This design was run with a modified .lib file in place of the original IHP SG13G2 PDK's. Gate delays, capacitances and power were changed (see the excerpt below), so these are not the results of the original IHP SG13G2. The PDK's .lef, .gds and wire RC files are unchanged.

$ cat config.mk
export PLATFORM = ihp-sg13g2
export DESIGN_NAME = load_store_unit
export DESIGN_NICKNAME = d
export VERILOG_FILES = /design/src/rtl/load_store_unit.sv
export SDC_FILE = /design/constraint.sdc
export NUM_CORES = 1
export LEC_CHECK = 0
export BUFFER_PORTS_ARGS = -buffer_cell sg13g2_buf_2
export CAP_MARGIN = 30
export CORE_ASPECT_RATIO = 1.1
export CORE_MARGIN = 20
export CORE_UTILIZATION = 54
export CTS_BUF_LIST = sg13g2_buf_8
export CTS_CLUSTER_SIZE = 8
export DETAILED_ROUTE_END_ITERATION = 10
export LIB_FILES = /design/modified/sg13g2_stdcell_typ_1p20V_25C.lib
export PLACE_DENSITY = 0.88
export REMOVE_ABC_BUFFERS = 1
export SLEW_MARGIN = 0
export SYNTH_ARGS = -nofsm -noshare
export SYNTH_HDL_FRONTEND = slang
export SYNTH_SLANG_ARGS = --single-unit
$ cat constraint.sdc
create_clock -name i_clk -period 1.78 [get_ports i_clk]
set_input_delay 0.178 -clock i_clk [delete_from_list [all_inputs] [get_ports i_clk]]
set_output_delay 0.178 -clock i_clk [all_outputs]
set_load 0.02 [all_outputs]
$ cat src/rtl/load_store_unit.sv
// Load/store unit between execute and a word-addressed data memory.
// Loads: byte/half/word lane extraction with sign or zero extension.
// Sub-word stores: read-modify-write, since the memory only writes full words.
// Misaligned or illegal requests are answered with an error and never reach memory.
module load_store_unit #(
  parameter int W = 32,
  parameter int D = 8
) (
  input  logic         i_clk,
  input  logic         i_reset,
  input  logic         i_req_valid,
  output logic         o_req_ready,
  input  logic         i_req_store,
  input  logic [2:0]   i_req_funct3,
  input  logic [D-1:0] i_req_addr,
  input  logic [W-1:0] i_req_wdata,
  output logic         o_rsp_valid,
  input  logic         i_rsp_ready,
  output logic [W-1:0] o_rsp_data,
  output logic         o_rsp_error,
  output logic [D-1:0] o_mem_addr,
  output logic [W-1:0] o_mem_data,
  output logic         o_mem_read,
  output logic         o_mem_write,
  input  logic [W-1:0] i_mem_data
);

  typedef enum logic [2:0] {
    IDLE,
    ACCESS,
    LOAD_WAIT,
    MERGE,
    RESP
  } state_t;

  state_t state, state_nxt;

  // Request fields captured at acceptance; everything downstream uses these.
  logic         store_p0;
  logic [2:0]   funct3_p0;
  logic [D-1:0] addr_p0;
  logic [W-1:0] wdata_p0;

  logic accept;
  logic word_store;

  // Illegal encodings, stores of unsigned widths, and misaligned H/W accesses.
  function automatic logic is_error(input logic store, input logic [2:0] f3,
                                    input logic [1:0] lo);
    logic err;
    err = 1'b0;
    case (f3)
      3'b000:  err = 1'b0;
      3'b001:  err = lo[0];
      3'b010:  err = (lo != 2'b00);
      3'b100:  err = store;
      3'b101:  err = store | lo[0];
      default: err = 1'b1;
    endcase
    return err;
  endfunction

  // Select the addressed little-endian lane and extend it to a full word.
  function automatic logic [W-1:0] load_format(input logic [W-1:0] word,
                                               input logic [2:0] f3,
                                               input logic [1:0] lo);
    logic        [7:0]   b_u;
    logic        [15:0]  h_u;
    logic signed [7:0]   b_s;
    logic signed [15:0]  h_s;
    logic signed [W-1:0] ext_s;
    logic        [W-1:0] res;
    b_u   = word[8*lo +: 8];
    h_u   = word[16*lo[1] +: 16];
    b_s   = b_u;
    h_s   = h_u;
    ext_s = '0;
    res   = word;
    case (f3)
      3'b000: begin
        ext_s = b_s;
        res   = ext_s;
      end
      3'b001: begin
        ext_s = h_s;
        res   = ext_s;
      end
      3'b100:  res = {{(W-8){1'b0}}, b_u};
      3'b101:  res = {{(W-16){1'b0}}, h_u};
      default: res = word;
    endcase
    return res;
  endfunction

  // Replace the addressed byte or half-word of the old memory word.
  function automatic logic [W-1:0] store_merge(input logic [W-1:0] word,
                                               input logic [W-1:0] wdata,
                                               input logic [2:0] f3,
                                               input logic [1:0] lo);
    logic [W-1:0] res;
    res = word;
    if (f3[1:0] == 2'b00)
      res[8*lo +: 8] = wdata[7:0];
    else if (f3[1:0] == 2'b01)
      res[16*lo[1] +: 16] = wdata[15:0];
    else
      res = wdata;
    return res;
  endfunction

  assign o_req_ready = (state == IDLE);
  assign accept      = i_req_valid & o_req_ready;
  assign o_rsp_valid = (state == RESP);
  assign o_mem_addr  = {addr_p0[D-1:2], 2'b00};
  assign word_store  = store_p0 & (funct3_p0 == 3'b010);

  // State register; reset always lands in IDLE, abandoning any operation.
  always_ff @(posedge i_clk) begin
    if (i_reset)
      state <= IDLE;
    else
      state <= state_nxt;
  end

  // Next-state decode.
  always_comb begin
    state_nxt = state;
    case (state)
      IDLE: begin
        if (accept) begin
          if (is_error(i_req_store, i_req_funct3, i_req_addr[1:0]))
            state_nxt = RESP;
          else
            state_nxt = ACCESS;
        end
      end
      ACCESS: begin
        if (word_store)
          state_nxt = RESP;
        else if (store_p0)
          state_nxt = MERGE;
        else
          state_nxt = LOAD_WAIT;
      end
      LOAD_WAIT: state_nxt = RESP;
      MERGE:     state_nxt = RESP;
      RESP: begin
        if (i_rsp_ready)
          state_nxt = IDLE;
      end
      default: state_nxt = IDLE;
    endcase
  end

  // Capture the request on acceptance; cleared by reset so the memory address starts at zero.
  always_ff @(posedge i_clk) begin
    if (i_reset) begin
      store_p0  <= 1'b0;
      funct3_p0 <= 3'b000;
      addr_p0   <= '0;
      wdata_p0  <= '0;
    end else if (accept) begin
      store_p0  <= i_req_store;
      funct3_p0 <= i_req_funct3;
      addr_p0   <= i_req_addr;
      wdata_p0  <= i_req_wdata;
    end
  end

  // Response payload: cleared on acceptance, filled with load data in LOAD_WAIT, held through RESP.
  always_ff @(posedge i_clk) begin
    if (i_reset) begin
      o_rsp_data  <= '0;
      o_rsp_error <= 1'b0;
    end else if (accept) begin
      o_rsp_data  <= '0;
      o_rsp_error <= is_error(i_req_store, i_req_funct3, i_req_addr[1:0]);
    end else if (state == LOAD_WAIT) begin
      o_rsp_data  <= load_format(i_mem_data, funct3_p0, addr_p0[1:0]);
    end
  end

  // Memory strobes and write data from state and latched fields; strobes are suppressed during reset.
  always_comb begin
    o_mem_read  = 1'b0;
    o_mem_write = 1'b0;
    o_mem_data  = '0;
    case (state)
      ACCESS: begin
        if (word_store) begin
          o_mem_write = 1'b1;
          o_mem_data  = wdata_p0;
        end else begin
          o_mem_read  = 1'b1;
        end
      end
      MERGE: begin
        o_mem_write = 1'b1;
        o_mem_data  = store_merge(i_mem_data, wdata_p0, funct3_p0, addr_p0[1:0]);
      end
      default: ;
    endcase
    if (i_reset) begin
      o_mem_read  = 1'b0;
      o_mem_write = 1'b0;
    end
  end

endmodule

$ cat ihp-sg13g2_excerpts/config.mk
# From ihp-sg13g2/config.mk (excerpt)
# The design's config.mk overrides what is set with ?=.
export DONT_USE_CELLS += \
sg13g2_lgcp_1 \
sg13g2_sighold \
sg13g2_slgcp_1 \
sg13g2_dfrbp_2
export CORE_MARGIN ?= 17.5
export PLACE_DENSITY ?= 0.65
export MIN_ROUTING_LAYER    ?= Metal2
export MAX_ROUTING_LAYER    ?= Metal5
$ cat ihp-sg13g2_excerpts/tech.lef
# From ihp-sg13g2/lef/sg13g2_tech.lef (excerpt)
LAYER Metal2
  TYPE ROUTING ;
  DIRECTION VERTICAL ;
  PITCH 0.48 ;
  WIDTH 0.20 ;
END Metal2
LAYER Metal3
  TYPE ROUTING ;
  DIRECTION HORIZONTAL ;
  PITCH 0.42 ;
  WIDTH 0.20 ;
END Metal3
LAYER Metal4
  TYPE ROUTING ;
  DIRECTION VERTICAL ;
  PITCH 0.48 ;
  WIDTH 0.20 ;
END Metal4
LAYER Metal5
  TYPE ROUTING ;
  DIRECTION HORIZONTAL ;
  PITCH 0.42 ;
  WIDTH 0.20 ;
END Metal5
# From ihp-sg13g2/lef/sg13g2_stdcell.lef (excerpt)
SITE CoreSite
  CLASS CORE ;
  SIZE 0.48 BY 3.78 ;
END CoreSite
$ cat ihp-sg13g2_excerpts/setRC.tcl
# From ihp-sg13g2/setRC.tcl (excerpt)
# kohm/um and pF/um, for estimates until the routed wires are extracted.
set_layer_rc -layer Metal2 -resistance 2.53519E-03 -capacitance 1.69121E-04
set_layer_rc -layer Metal3 -resistance 1.54329E-03 -capacitance 1.82832E-04
set_layer_rc -layer Metal4 -resistance 6.31424E-04 -capacitance 1.66454E-04
set_layer_rc -layer Metal5 -resistance 6.84051E-04 -capacitance 8.57431E-05
set_wire_rc -signal -resistance 2.07259E-03 -capacitance 1.73072E-04
set_wire_rc -clock -resistance 2.48603E-03 -capacitance 1.44812E-04
$ cat ihp-sg13g2_excerpts/modified/cells.lib
/* Modified .lib (not the original IHP SG13G2 values) */
/* Excerpt of the modified library that the flow read. Cells: for some kinds of gate, the type with
   the most instances after synthesis. It also covers part of the worst setup path after synthesis.
   Delay tables are given for some arcs of that path, cut to the rows and columns near its slews and
   loads. The other tables are samples, cut to their first index points. Other cells, attributes and
   tables are omitted. */
/* /design/modified/sg13g2_stdcell_typ_1p20V_25C.lib (modified) */
library (sg13g2_stdcell_typ_1p20V_25C) {
  delay_model : table_lookup;
  capacitive_load_unit (1,pf);
  leakage_power_unit : "1pW";
  time_unit : "1ns";
  voltage_unit : "1V";
  input_threshold_pct_fall : 50;
  input_threshold_pct_rise : 50;
  nom_voltage : 1.2;
  output_threshold_pct_fall : 50;
  output_threshold_pct_rise : 50;
  slew_lower_threshold_pct_fall : 20;
  slew_lower_threshold_pct_rise : 20;
  slew_upper_threshold_pct_fall : 80;
  slew_upper_threshold_pct_rise : 80;
  power_lut_template (POWER_7x7ds1) {
    variable_1 : input_transition_time;
    variable_2 : total_output_net_capacitance;
  }
  lu_table_template (TIMING_DELAY_7x7ds1) {
    variable_1 : input_net_transition;
    variable_2 : total_output_net_capacitance;
  }
  power_lut_template (passive_POWER_7x1ds1) {
    variable_1 : input_transition_time;
  }
  cell (sg13g2_a21oi_1) {
    area : 9.072;
    cell_leakage_power : 56.0937;
    pin (Y) {
      direction : "output";
      function : "!((A1*A2)+B1)";
      timing () {
        related_pin : "A1";
        timing_sense : negative_unate;
        timing_type : combinational;
        cell_rise (TIMING_DELAY_7x7ds1) {
          index_1 ("0.0186, 0.0966, 0.174");
          index_2 ("0.001, 0.0234, 0.039");
          values ( \
            "0.045972, 0.175129, 0.263361", \
            "0.0711948, 0.206939, 0.295587", \
            "0.0850019, 0.233683, 0.323459" \
          );
        }
      }
      internal_power () {
        related_pin : "B1";
        rise_power (POWER_7x7ds1) {
          index_1 ("0.0186, 0.0966, 0.174");
          index_2 ("0.001, 0.0234");
          values ( \
            "0.00136696, 0.0016397", \
            "0.00133073, 0.00148801", \
            "0.0014246, 0.00144134" \
          );
        }
      }
    }
    pin (A1) {
      direction : "input";
      capacitance : 0.00298378;
    }
    pin (A2) {
      direction : "input";
      capacitance : 0.003019;
    }
    pin (B1) {
      direction : "input";
      capacitance : 0.00284951;
    }
  }
  cell (sg13g2_and2_1) {
    area : 9.072;
    cell_leakage_power : 71.5572;
    pin (X) {
      direction : "output";
      function : "(A*B)";
      timing () {
        related_pin : "A";
        timing_sense : positive_unate;
        timing_type : combinational;
        cell_rise (TIMING_DELAY_7x7ds1) {
          index_1 ("0.0186, 0.0966");
          index_2 ("0.001, 0.0234");
          values ( \
            "0.0682864, 0.139134", \
            "0.101442, 0.173292" \
          );
        }
      }
    }
    pin (A) {
      direction : "input";
      capacitance : 0.00203405;
    }
    pin (B) {
      direction : "input";
      capacitance : 0.0020289;
    }
  }
  cell (sg13g2_buf_1) {
    area : 7.2576;
    cell_leakage_power : 49.6426;
    pin (X) {
      direction : "output";
      function : "A";
      timing () {
        related_pin : "A";
        timing_sense : positive_unate;
        timing_type : combinational;
        cell_fall (TIMING_DELAY_7x7ds1) {
          index_1 ("0.0186, 0.0966, 0.174");
          index_2 ("0.001, 0.0234");
          values ( \
            "0.060603, 0.124075", \
            "0.0983035, 0.163456", \
            "0.121234, 0.187984" \
          );
        }
      }
    }
    pin (A) {
      direction : "input";
      capacitance : 0.0026029;
    }
  }
  cell (sg13g2_dfrbpq_1) {
    area : 48.9888;
    cell_leakage_power : 418.623;
    pin (Q) {
      direction : "output";
      function : "IQ";
      timing () {
        related_pin : "CLK";
        timing_sense : non_unate;
        timing_type : rising_edge;
        cell_fall (TIMING_DELAY_7x7ds1) {
          index_1 ("0.0186, 0.0966, 0.174");
          index_2 ("0.001, 0.0234");
          values ( \
            "0.217542, 0.294856", \
            "0.270571, 0.348063", \
            "0.30622, 0.383671" \
          );
        }
      }
    }
    pin (CLK) {
      direction : "input";
      capacitance : 0.00207726;
      internal_power () {
        rise_power (passive_POWER_7x1ds1) {
          index_1 ("0.0186, 0.0966");
          values ( \
            "0.00950025, 0.00916803" \
          );
        }
      }
    }
    pin (D) {
      direction : "input";
      capacitance : 0.00106471;
    }
    pin (RESET_B) {
      direction : "input";
      capacitance : 0.00381499;
    }
    ff (IQ,IQN) {
      clear : "RESET_B'";
      clocked_on : "CLK";
      next_state : "D";
    }
  }
  cell (sg13g2_inv_1) {
    area : 5.4432;
    cell_leakage_power : 40.9521;
    pin (Y) {
      direction : "output";
      function : "!(A)";
      timing () {
        related_pin : "A";
        timing_sense : negative_unate;
        timing_type : combinational;
        cell_rise (TIMING_DELAY_7x7ds1) {
          index_1 ("0.0186, 0.0966");
          index_2 ("0.001, 0.0234, 0.039");
          values ( \
            "0.0224155, 0.0925376, 0.139669", \
            "0.0434184, 0.138843, 0.187853" \
          );
        }
      }
    }
    pin (A) {
      direction : "input";
      capacitance : 0.00235131;
    }
  }
  cell (sg13g2_mux2_1) {
    area : 18.144;
    cell_leakage_power : 184.754;
    pin (X) {
      direction : "output";
      function : "(!S*A0)+(S*A1)";
      timing () {
        related_pin : "A0";
        timing_sense : positive_unate;
        timing_type : combinational;
        cell_rise (TIMING_DELAY_7x7ds1) {
          index_1 ("0.0186, 0.0966, 0.174");
          index_2 ("0.001, 0.0234, 0.039");
          values ( \
            "0.0987584, 0.187037, 0.242526", \
            "0.143152, 0.231846, 0.287456", \
            "0.173361, 0.263172, 0.31896" \
          );
        }
      }
    }
    pin (A0) {
      direction : "input";
      capacitance : 0.00225225;
    }
    pin (A1) {
      direction : "input";
      capacitance : 0.00233653;
    }
    pin (S) {
      direction : "input";
      capacitance : 0.00409075;
    }
  }
  cell (sg13g2_nand2_1) {
    area : 7.2576;
    cell_leakage_power : 33.3107;
    pin (Y) {
      direction : "output";
      function : "!(A*B)";
      timing () {
        related_pin : "A";
        timing_sense : negative_unate;
        timing_type : combinational;
        cell_rise (TIMING_DELAY_7x7ds1) {
          index_1 ("0.0186, 0.0966, 0.174");
          index_2 ("0.001, 0.0234, 0.039");
          values ( \
            "0.0324867, 0.12421, 0.186037", \
            "0.062499, 0.185204, 0.249236", \
            "0.0774764, 0.23353, 0.305211" \
          );
        }
      }
      internal_power () {
        related_pin : "B";
        rise_power (POWER_7x7ds1) {
          index_1 ("0.0186, 0.0966");
          index_2 ("0.001, 0.0234, 0.039");
          values ( \
            "0.0015537, 0.00167122, 0.00165156", \
            "0.00143219, 0.00156279, 0.00156693" \
          );
        }
      }
    }
    pin (A) {
      direction : "input";
      capacitance : 0.00268391;
    }
    pin (B) {
      direction : "input";
      capacitance : 0.00276965;
    }
  }
  cell (sg13g2_nor2b_1) {
    area : 9.072;
    cell_leakage_power : 63.8264;
    pin (Y) {
      direction : "output";
      function : "!(A+!B_N)";
    }
    pin (A) {
      direction : "input";
      capacitance : 0.00242649;
    }
    pin (B_N) {
      direction : "input";
      capacitance : 0.00188072;
    }
  }
  cell (sg13g2_nor4_2) {
    area : 21.7728;
    pin (Y) {
      direction : "output";
      function : "!(A+B+C+D)";
      timing () {
        related_pin : "A";
        timing_sense : negative_unate;
        timing_type : combinational;
        cell_rise (TIMING_DELAY_7x7ds1) {
          index_1 ("0.0186, 0.0966");
          index_2 ("0.001, 0.0468, 0.078");
          values ( \
            "0.192383, 0.667977, 0.986955", \
            "0.236422, 0.712968, 1.03309" \
          );
        }
      }
    }
    pin (A) {
      direction : "input";
      capacitance : 0.00477987;
    }
    pin (B) {
      direction : "input";
      capacitance : 0.00474524;
    }
    pin (C) {
      direction : "input";
      capacitance : 0.00470781;
    }
    pin (D) {
      direction : "input";
      capacitance : 0.0045932;
    }
  }
  cell (sg13g2_o21ai_1) {
    area : 9.072;
    cell_leakage_power : 81.0496;
    pin (Y) {
      direction : "output";
      function : "!((A1+A2)*B1)";
      timing () {
        related_pin : "A2";
        timing_sense : negative_unate;
        timing_type : combinational;
        cell_rise (TIMING_DELAY_7x7ds1) {
          index_1 ("0.0186, 0.0966, 0.174");
          index_2 ("0.001, 0.0234");
          values ( \
            "0.0894802, 0.331037", \
            "0.134483, 0.385548", \
            "0.166069, 0.438796" \
          );
        }
      }
    }
    pin (A1) {
      direction : "input";
      capacitance : 0.00249495;
    }
    pin (A2) {
      direction : "input";
      capacitance : 0.00247204;
    }
    pin (B1) {
      direction : "input";
      capacitance : 0.00237513;
    }
  }
  cell (sg13g2_or2_1) {
    area : 9.072;
    pin (X) {
      direction : "output";
      function : "(A+B)";
      timing () {
        related_pin : "A";
        timing_sense : positive_unate;
        timing_type : combinational;
        cell_fall (TIMING_DELAY_7x7ds1) {
          index_1 ("0.0186, 0.0966, 0.174");
          index_2 ("0.001, 0.0234");
          values ( \
            "0.116838, 0.198294", \
            "0.153831, 0.236323", \
            "0.17967, 0.264282" \
          );
        }
      }
    }
    pin (A) {
      direction : "input";
      capacitance : 0.00283906;
    }
    pin (B) {
      direction : "input";
      capacitance : 0.00264169;
    }
  }
  cell (sg13g2_or4_1) {
    area : 14.5152;
    cell_leakage_power : 69.501;
    pin (X) {
      direction : "output";
      function : "(A+B+C+D)";
    }
    pin (A) {
      direction : "input";
      capacitance : 0.00297603;
    }
    pin (B) {
      direction : "input";
      capacitance : 0.00287172;
    }
    pin (C) {
      direction : "input";
      capacitance : 0.00283405;
    }
    pin (D) {
      direction : "input";
      capacitance : 0.00273963;
    }
  }
  cell (sg13g2_tiehi) {
    area : 7.2576;
    cell_leakage_power : 31.9364;
    pin (L_HI) {
      direction : "output";
      function : "1";
    }
  }
}
(results with the modified .lib)
# --- After elaboration in Yosys (flattened, before gate mapping) ---
# Cells that the tools add are included.
totals:
  reg_bits: 80
  input_bits: 80
  out_inout_bits: 77
  wordCells: 63
classes:
  add_sub_neg: 2
  eq_ne: 15
  shift: 6
  mux: 22
  bitwise_logic: 3
  reduce_logical: 8
op_table:
  columns: ["operator", "count"]
  rows:
  - ["32-bit case mux with 4 select lines", 1]
  - ["32-bit two-way mux", 3]
  - ["5-bit negation with 34-bit output", 2]
  - ["32-bit bitwise mux", 2]
  - ["32-bit case mux with 2 select lines", 1]
  - ["16-bit by 34-bit variable shift with 32-bit output (first input constant)", 1]
  - ["8-bit by 34-bit variable shift with 32-bit output (first input constant)", 1]
  - ["16-bit by 34-bit indexed part select with 32-bit output", 1]
  - ["8-bit by 34-bit indexed part select with 32-bit output", 1]
  - ["32-bit by 6-bit indexed part select with 16-bit output", 1]
  - ["32-bit by 6-bit indexed part select with 8-bit output", 1]
  - ["3-bit == test (second input constant)", 5]
  - ["3-bit by 2-bit == test with 1-bit output (second input constant)", 4]
  - ["3-bit two-way mux", 4]
  - ["3-bit case mux with 4 select lines", 1]
  - ["3-bit by 1-bit == test with 1-bit output (second input constant)", 3]
  - ["3-bit logical NOT", 3]
  - ["1-bit two-way mux", 8]
  - ["1-bit case mux with 5 select lines", 1]
  - ["2-bit by 1-bit inequality test with 1-bit output (second input constant)", 2]
  - ["2-bit OR reduction", 2]
  - ["1-bit bitwise AND", 2]
  - ["2-bit by 1-bit == test with 1-bit output (second input constant)", 1]
  - ["2-bit logical NOT", 1]
  - ["other kinds (4)", 4]

# --- Logic depth before layout (Yosys ltp) ---
depth:
  depth_word: 7
  depth_mapped: 9
  depth_no_buf: 5

# --- Least setup slack after synthesis ---
# Ideal clock, no wire load.
synth_path:
  path_kind: "flip-flop to output port"
  start: "register funct3_p0[0]"
  end: "output o_mem_data[0]"
  t_arrival_ns: 1.531
  required_ns: 1.602
  slack_ns: 0.071
  path_stages_with_launch: 8
  path_buffers: 3
  cell_sequence: "dfrbpq_1 buf_8 nor4_2 o21ai_1 buf_4 or2_1 buf_1 o21ai_1"
synth_via:
  elab_chain_cells: 4
  elab_cells_between_ends: 8
  cone_classes: "eq/ne: 2; mux: 4; bitwise: 1; reduce/logical: 1"
synth_lines:
  columns: ["element", "line_no", "text"]
  rows:
  - ["from (decl)", "40", "logic [2:0] funct3_p0;"]
  - ["from (signal assigned)", "164", "funct3_p0 <= i_req_funct3;"]
  - ["3-bit by 2-bit == test with 1-bit output or 2-bit by 1-bit == test with 1-bit output (tied branches)", "115, 104", null]
  - ["1-bit bitwise AND or 32-bit two-way mux (tied branches)", "115, 104", null]
  - ["32-bit two-way mux, on equally long branches", "190, 102", null]
  - ["32-bit case mux with 2 select lines *", "188", "case (state)"]
  - ["to (decl)", "22", "output logic [W-1:0] o_mem_data,"]
# Every way passes the cells marked *; elsewhere a longest branch is shown, timed or not.

# --- Worst setup path in the final report ---
layout_path:
  start: "register funct3_p0[0]"
  end: "output o_mem_data[4]"
# The elaborated chain is that of the path after synthesis.

# --- Use of the excerpt's cells after synthesis ---
synth_cell_usage:
  columns: ["cell_type", "count", "total_area_um2"]
  rows:
  - ["nand2_1", 126, 914.5]
  - ["a21oi_1", 89, 807.4]
  - ["dfrbpq_1", 80, 3919.1]
  - ["o21ai_1", 58, 526.2]
  - ["buf_1", 47, 341.1]
  - ["nor2b_1", 21, 190.5]
  - ["inv_1", 20, 108.9]
  - ["mux2_1", 17, 308.4]
  - ["and2_1", 10, 90.7]
  - ["nor4_2", 1, 21.8]
  - ["or4_1", 1, 14.5]
  - ["or2_1", 1, 9.1]
  - ["tiehi", 1, 7.3]
  - ["types not in the excerpt (16)", 121, 1354.8]
  - ["total", 593, 8614.2]

# --- Worst setup path after synthesis, arc by arc ---
# Ideal clock, no wire load.
synth_launch:
  path_kind: "flip-flop to output port"
  launch_clk_at_ns: 0.0000
synth_path_arcs:
  columns: ["cell_type", "arc", "edges", "input_transition_ns", "output_load_pF", "cell_delay_ns", "out_arrival_ns"]
  rows:
  - ["dfrbpq_1", "CLK to Q", "rise to fall", 0.0000, 0.0097, 0.2349, 0.2349]
  - ["buf_8", "A to X", "fall to fall", 0.0556, 0.0217, 0.1012, 0.3361]
  - ["nor4_2", "A to Y", "fall to rise", 0.0287, 0.0130, 0.3224, 0.6585]
  - ["o21ai_1", "A2 to Y", "rise to fall", 0.2974, 0.0041, 0.1644, 0.8229]
  - ["buf_4", "A to X", "fall to fall", 0.1054, 0.0125, 0.1274, 0.9503]
  - ["or2_1", "A to X", "fall to fall", 0.0320, 0.0026, 0.1289, 1.0792]
  - ["buf_1", "A to X", "fall to fall", 0.0344, 0.0187, 0.1186, 1.1978]
  - ["o21ai_1", "A2 to Y", "fall to rise", 0.0761, 0.0200, 0.3335, 1.5313]
synth_path_end:
  t_arrival_ns: 1.5313
  required_ns: 1.6020
  slack_ns: 0.0707

(results with the modified .lib)
==> reports/metrics.cfg <==
[die]
die_w_um=160
die_h_um=172
start_util_pct=55.9
taps=0
core_mm2=0.0154
dieArea_mm2=0.0277
ios=157
std_cell_rows=34

[timing]
fmaxAchievable_ghz=0.477
rsz0062_at_grt=true
layout_setup_ws_ns=-0.315
fin_skew_ns=0.00476
setup_viol=33
finalHoldWorstSlack_ns=0.100
slew_headroom_pct=86.4
tightest_slew_ns=0.340
drv_fanout=1
slew_violations=0
fin_crit_sh_pct=118
finalHoldViolCount=0
period_needed_ns=2.10

[placement]
pre_cts_ws_ns=-0.0165
gp_congestion=0.542
dpl_cell_area_mm2=0.0107
place_hpwl_um=19100
numPortBuffers=154

[global_routing]
grt_pass1_wl_um=35200
track_usage_pct=11.3
grt_overflow=0
grt_max_degree=17
grt_pass1_vias=5078
antenna_found_initial=0

[cells_and_area]
diodes=0
nNetsFinal=969
fin_area_mm2=0.0119
syn2layout_area_growth_pct=37.6
drive_above_1_share_pct=25.9

[status]
violations=max-fanout violations, negative setup slack
status=finished with violations

[yosys]
yosysSeqAreaShare_pct=45.5
avgSynthCellArea_um2=14.5
netlist.area_leader.share_pct=45.5
ys.flop_type=dfrbpq_1
synth_area_leader_cell=dfrbpq_1
synth_area_mm2=0.00861
ys_types=29
syn_inst=593
ys_ff_latch=80
synthTopCellsByArea=dfrbpq_1 45%, nand2_1 11%, a21oi_1 9.4%, o21ai_1 6.1%, a21o_1 5.2%
ys_warn_count=1

[setup_path]
crit_type=reg -> out
cpMostUsedCell=o21ai_1
cp_top_family=simple AND/OR/NAND/NOR gates
crit_fanout=7
cp-start-kind=register
critPathCaptureType=output port
crit_slowest_cell=nor4_2
worstPathCellList=nor4_2, o21ai_1, or2_2, o21ai_1, buf_2
crit_buf_inv=1
required_ns=1.60
cp_slowest_stage_delay_ns=0.31
cp.depth=5
arrival_ns=1.92
r2r_cells=9

[clocking]
htreeDepth=4
cts.hold.buffers_added=0
clkTransAtPathRegs_ns=0.03
cts_root_buf=buf_8
cts_sinks=80
cts_tree=built
clockBufferDepth=2
clock_latency_ns=0.28
cts_buffers=17

[detailed_routing]
dr.pass1.iters=4
dr.first_iter.drc_count=382
drc=0
ant_nets=0
wl_per_cell_um=27.3
num_vias=5351
viasPerCell=6.03
routed_wl_um=24200

[pwr]
power.leakage_nw=173
peakVddDrop_uv=8000
p_per_area_mw_per_mm2=318

[min_path]
hold_class=in -> reg
holdPathStages=2

[flow_run]
maxCapViolCount=0

logic make-up (layout without fill, tap and decap cells):
kind of cell	Yosys count	in the layout	synth area share [%]
buffers and inverters	83	297	7.29
multiplexers	17	17	3.58
AND/OR/NAND/NOR	202	202	18.9
other	2	82	0.169
flip-flops	80	80	45.5
AO/OA/AOI/OAI	209	209	24.6
routing by layer:
metal	GRT usage, %	wire length (um)	part of all wire [%]	vias to the layer above
Metal5	0	0	0	-
Metal1	-	-	-	2595
Metal2	30.9	12500	52	2427
Metal4	1.59	2260	9.3	0
Metal3	15.3	9440	39	329
cells in the mapped netlist, types with 2 or more instances:
| cell type | number |
|---|---|
| nor2_1 | 11 |
| inv_1 | 20 |
| o21ai_1 | 58 |
| nor4_1 | 4 |
| nor3_2 | 2 |
| nand2_1 | 126 |
| nor3_1 | 2 |
| a22oi_1 | 15 |
| a221oi_1 | 12 |
| buf_2 | 12 |
| a21o_1 | 35 |
| dfrbpq_1 | 80 |
| nand2b_1 | 11 |
| a21oi_1 | 89 |
| nor2b_1 | 21 |
| and2_1 | 10 |
| nand3_1 | 10 |
| buf_1 | 47 |
| buf_8 | 2 |
| mux2_1 | 17 |
state kept, by name (all words and copies together) (netlist names):
register     count
o_rsp_data      32
state            3
o_rsp_error      1
funct3_p0        3
wdata_p0        32
addr_p0          8
store_p0         1
worst paths after layout:
check,slack [ns],from,endpoint
max,-0.32,funct3_p0[0],o_mem_data[4]
min,0.10,i_reset,addr_p0[2]
max reg2reg,0.02,funct3_p0[0],o_rsp_data[5]
min reg2reg,0.41,addr_p0[3],addr_p0[3]
cells in the final DEF, fill, tap and decap left out, types with 3 or more instances in the layout:
master | Yosys | final
a221oi_1 | 12 | 12
o21ai_1 | 58 | 58
nand2b_1 | 11 | 10
nor2b_1 | 21 | 18
nor2_1 | 11 | 9
a21oi_1 | 89 | 87
buf_8 | 2 | 41
and2_1 | 10 | 10
buf_2 | 12 | 157
buf_16 | 0 | 3
dfrbpq_1 | 80 | 76
nand2_1 | 126 | 121
nor2b_2 | 1 | 4
buf_1 | 47 | 71
buf_4 | 1 | 4
dfrbpq_2 | 0 | 4
tiehi | 1 | 80
nand3_1 | 10 | 10
a22oi_1 | 15 | 15
nor4_1 | 4 | 4
mux2_1 | 17 | 17
nor2_2 | 1 | 3
inv_1 | 20 | 19
nand2_2 | 0 | 5
a21o_1 | 35 | 35
per-stage QoR:
stage                     total power [mW]  std cells  utilization [%]  TNS (ns)
after floorplan                       2.46        611                -    -56.43
after global placement                2.65        847             69.6         0
after detailed placement              2.68        848             69.7   -0.0165
after CTS                             3.73        878             74.9     -5.99
after global routing                  3.90        887             76.9    -12.42
final                                 3.77        887             76.9     -8.05
power breakdown:
group          switching, mW  internal [mW]  total, mW
sequential            0.0411           2.18       2.23
clock                  0.437          0.610       1.05
combinational          0.305          0.197      0.501
layout make-up:
| class | count | area, um^2 |
|---|---|---|
| sequential | 80 | 3930 |
| clock buffer | 17 | 401 |
| fill | 674 | 3570 |
| tie | 82 | 595 |
| multi-input combinational | 428 | 4110 |
| timing repair buffer | 259 | 2700 |
| inverter | 21 | 125 |
repair_timing:
action                                  in CTS  in global routing
setup buffers                               21                 17
resized for setup                           36                 42
endpoints found under the hold margin        0                  0
endpoints found under the setup margin      32                 61
pin swaps                                   22                 20
Note: power is estimated with default switching activity, not from simulation.
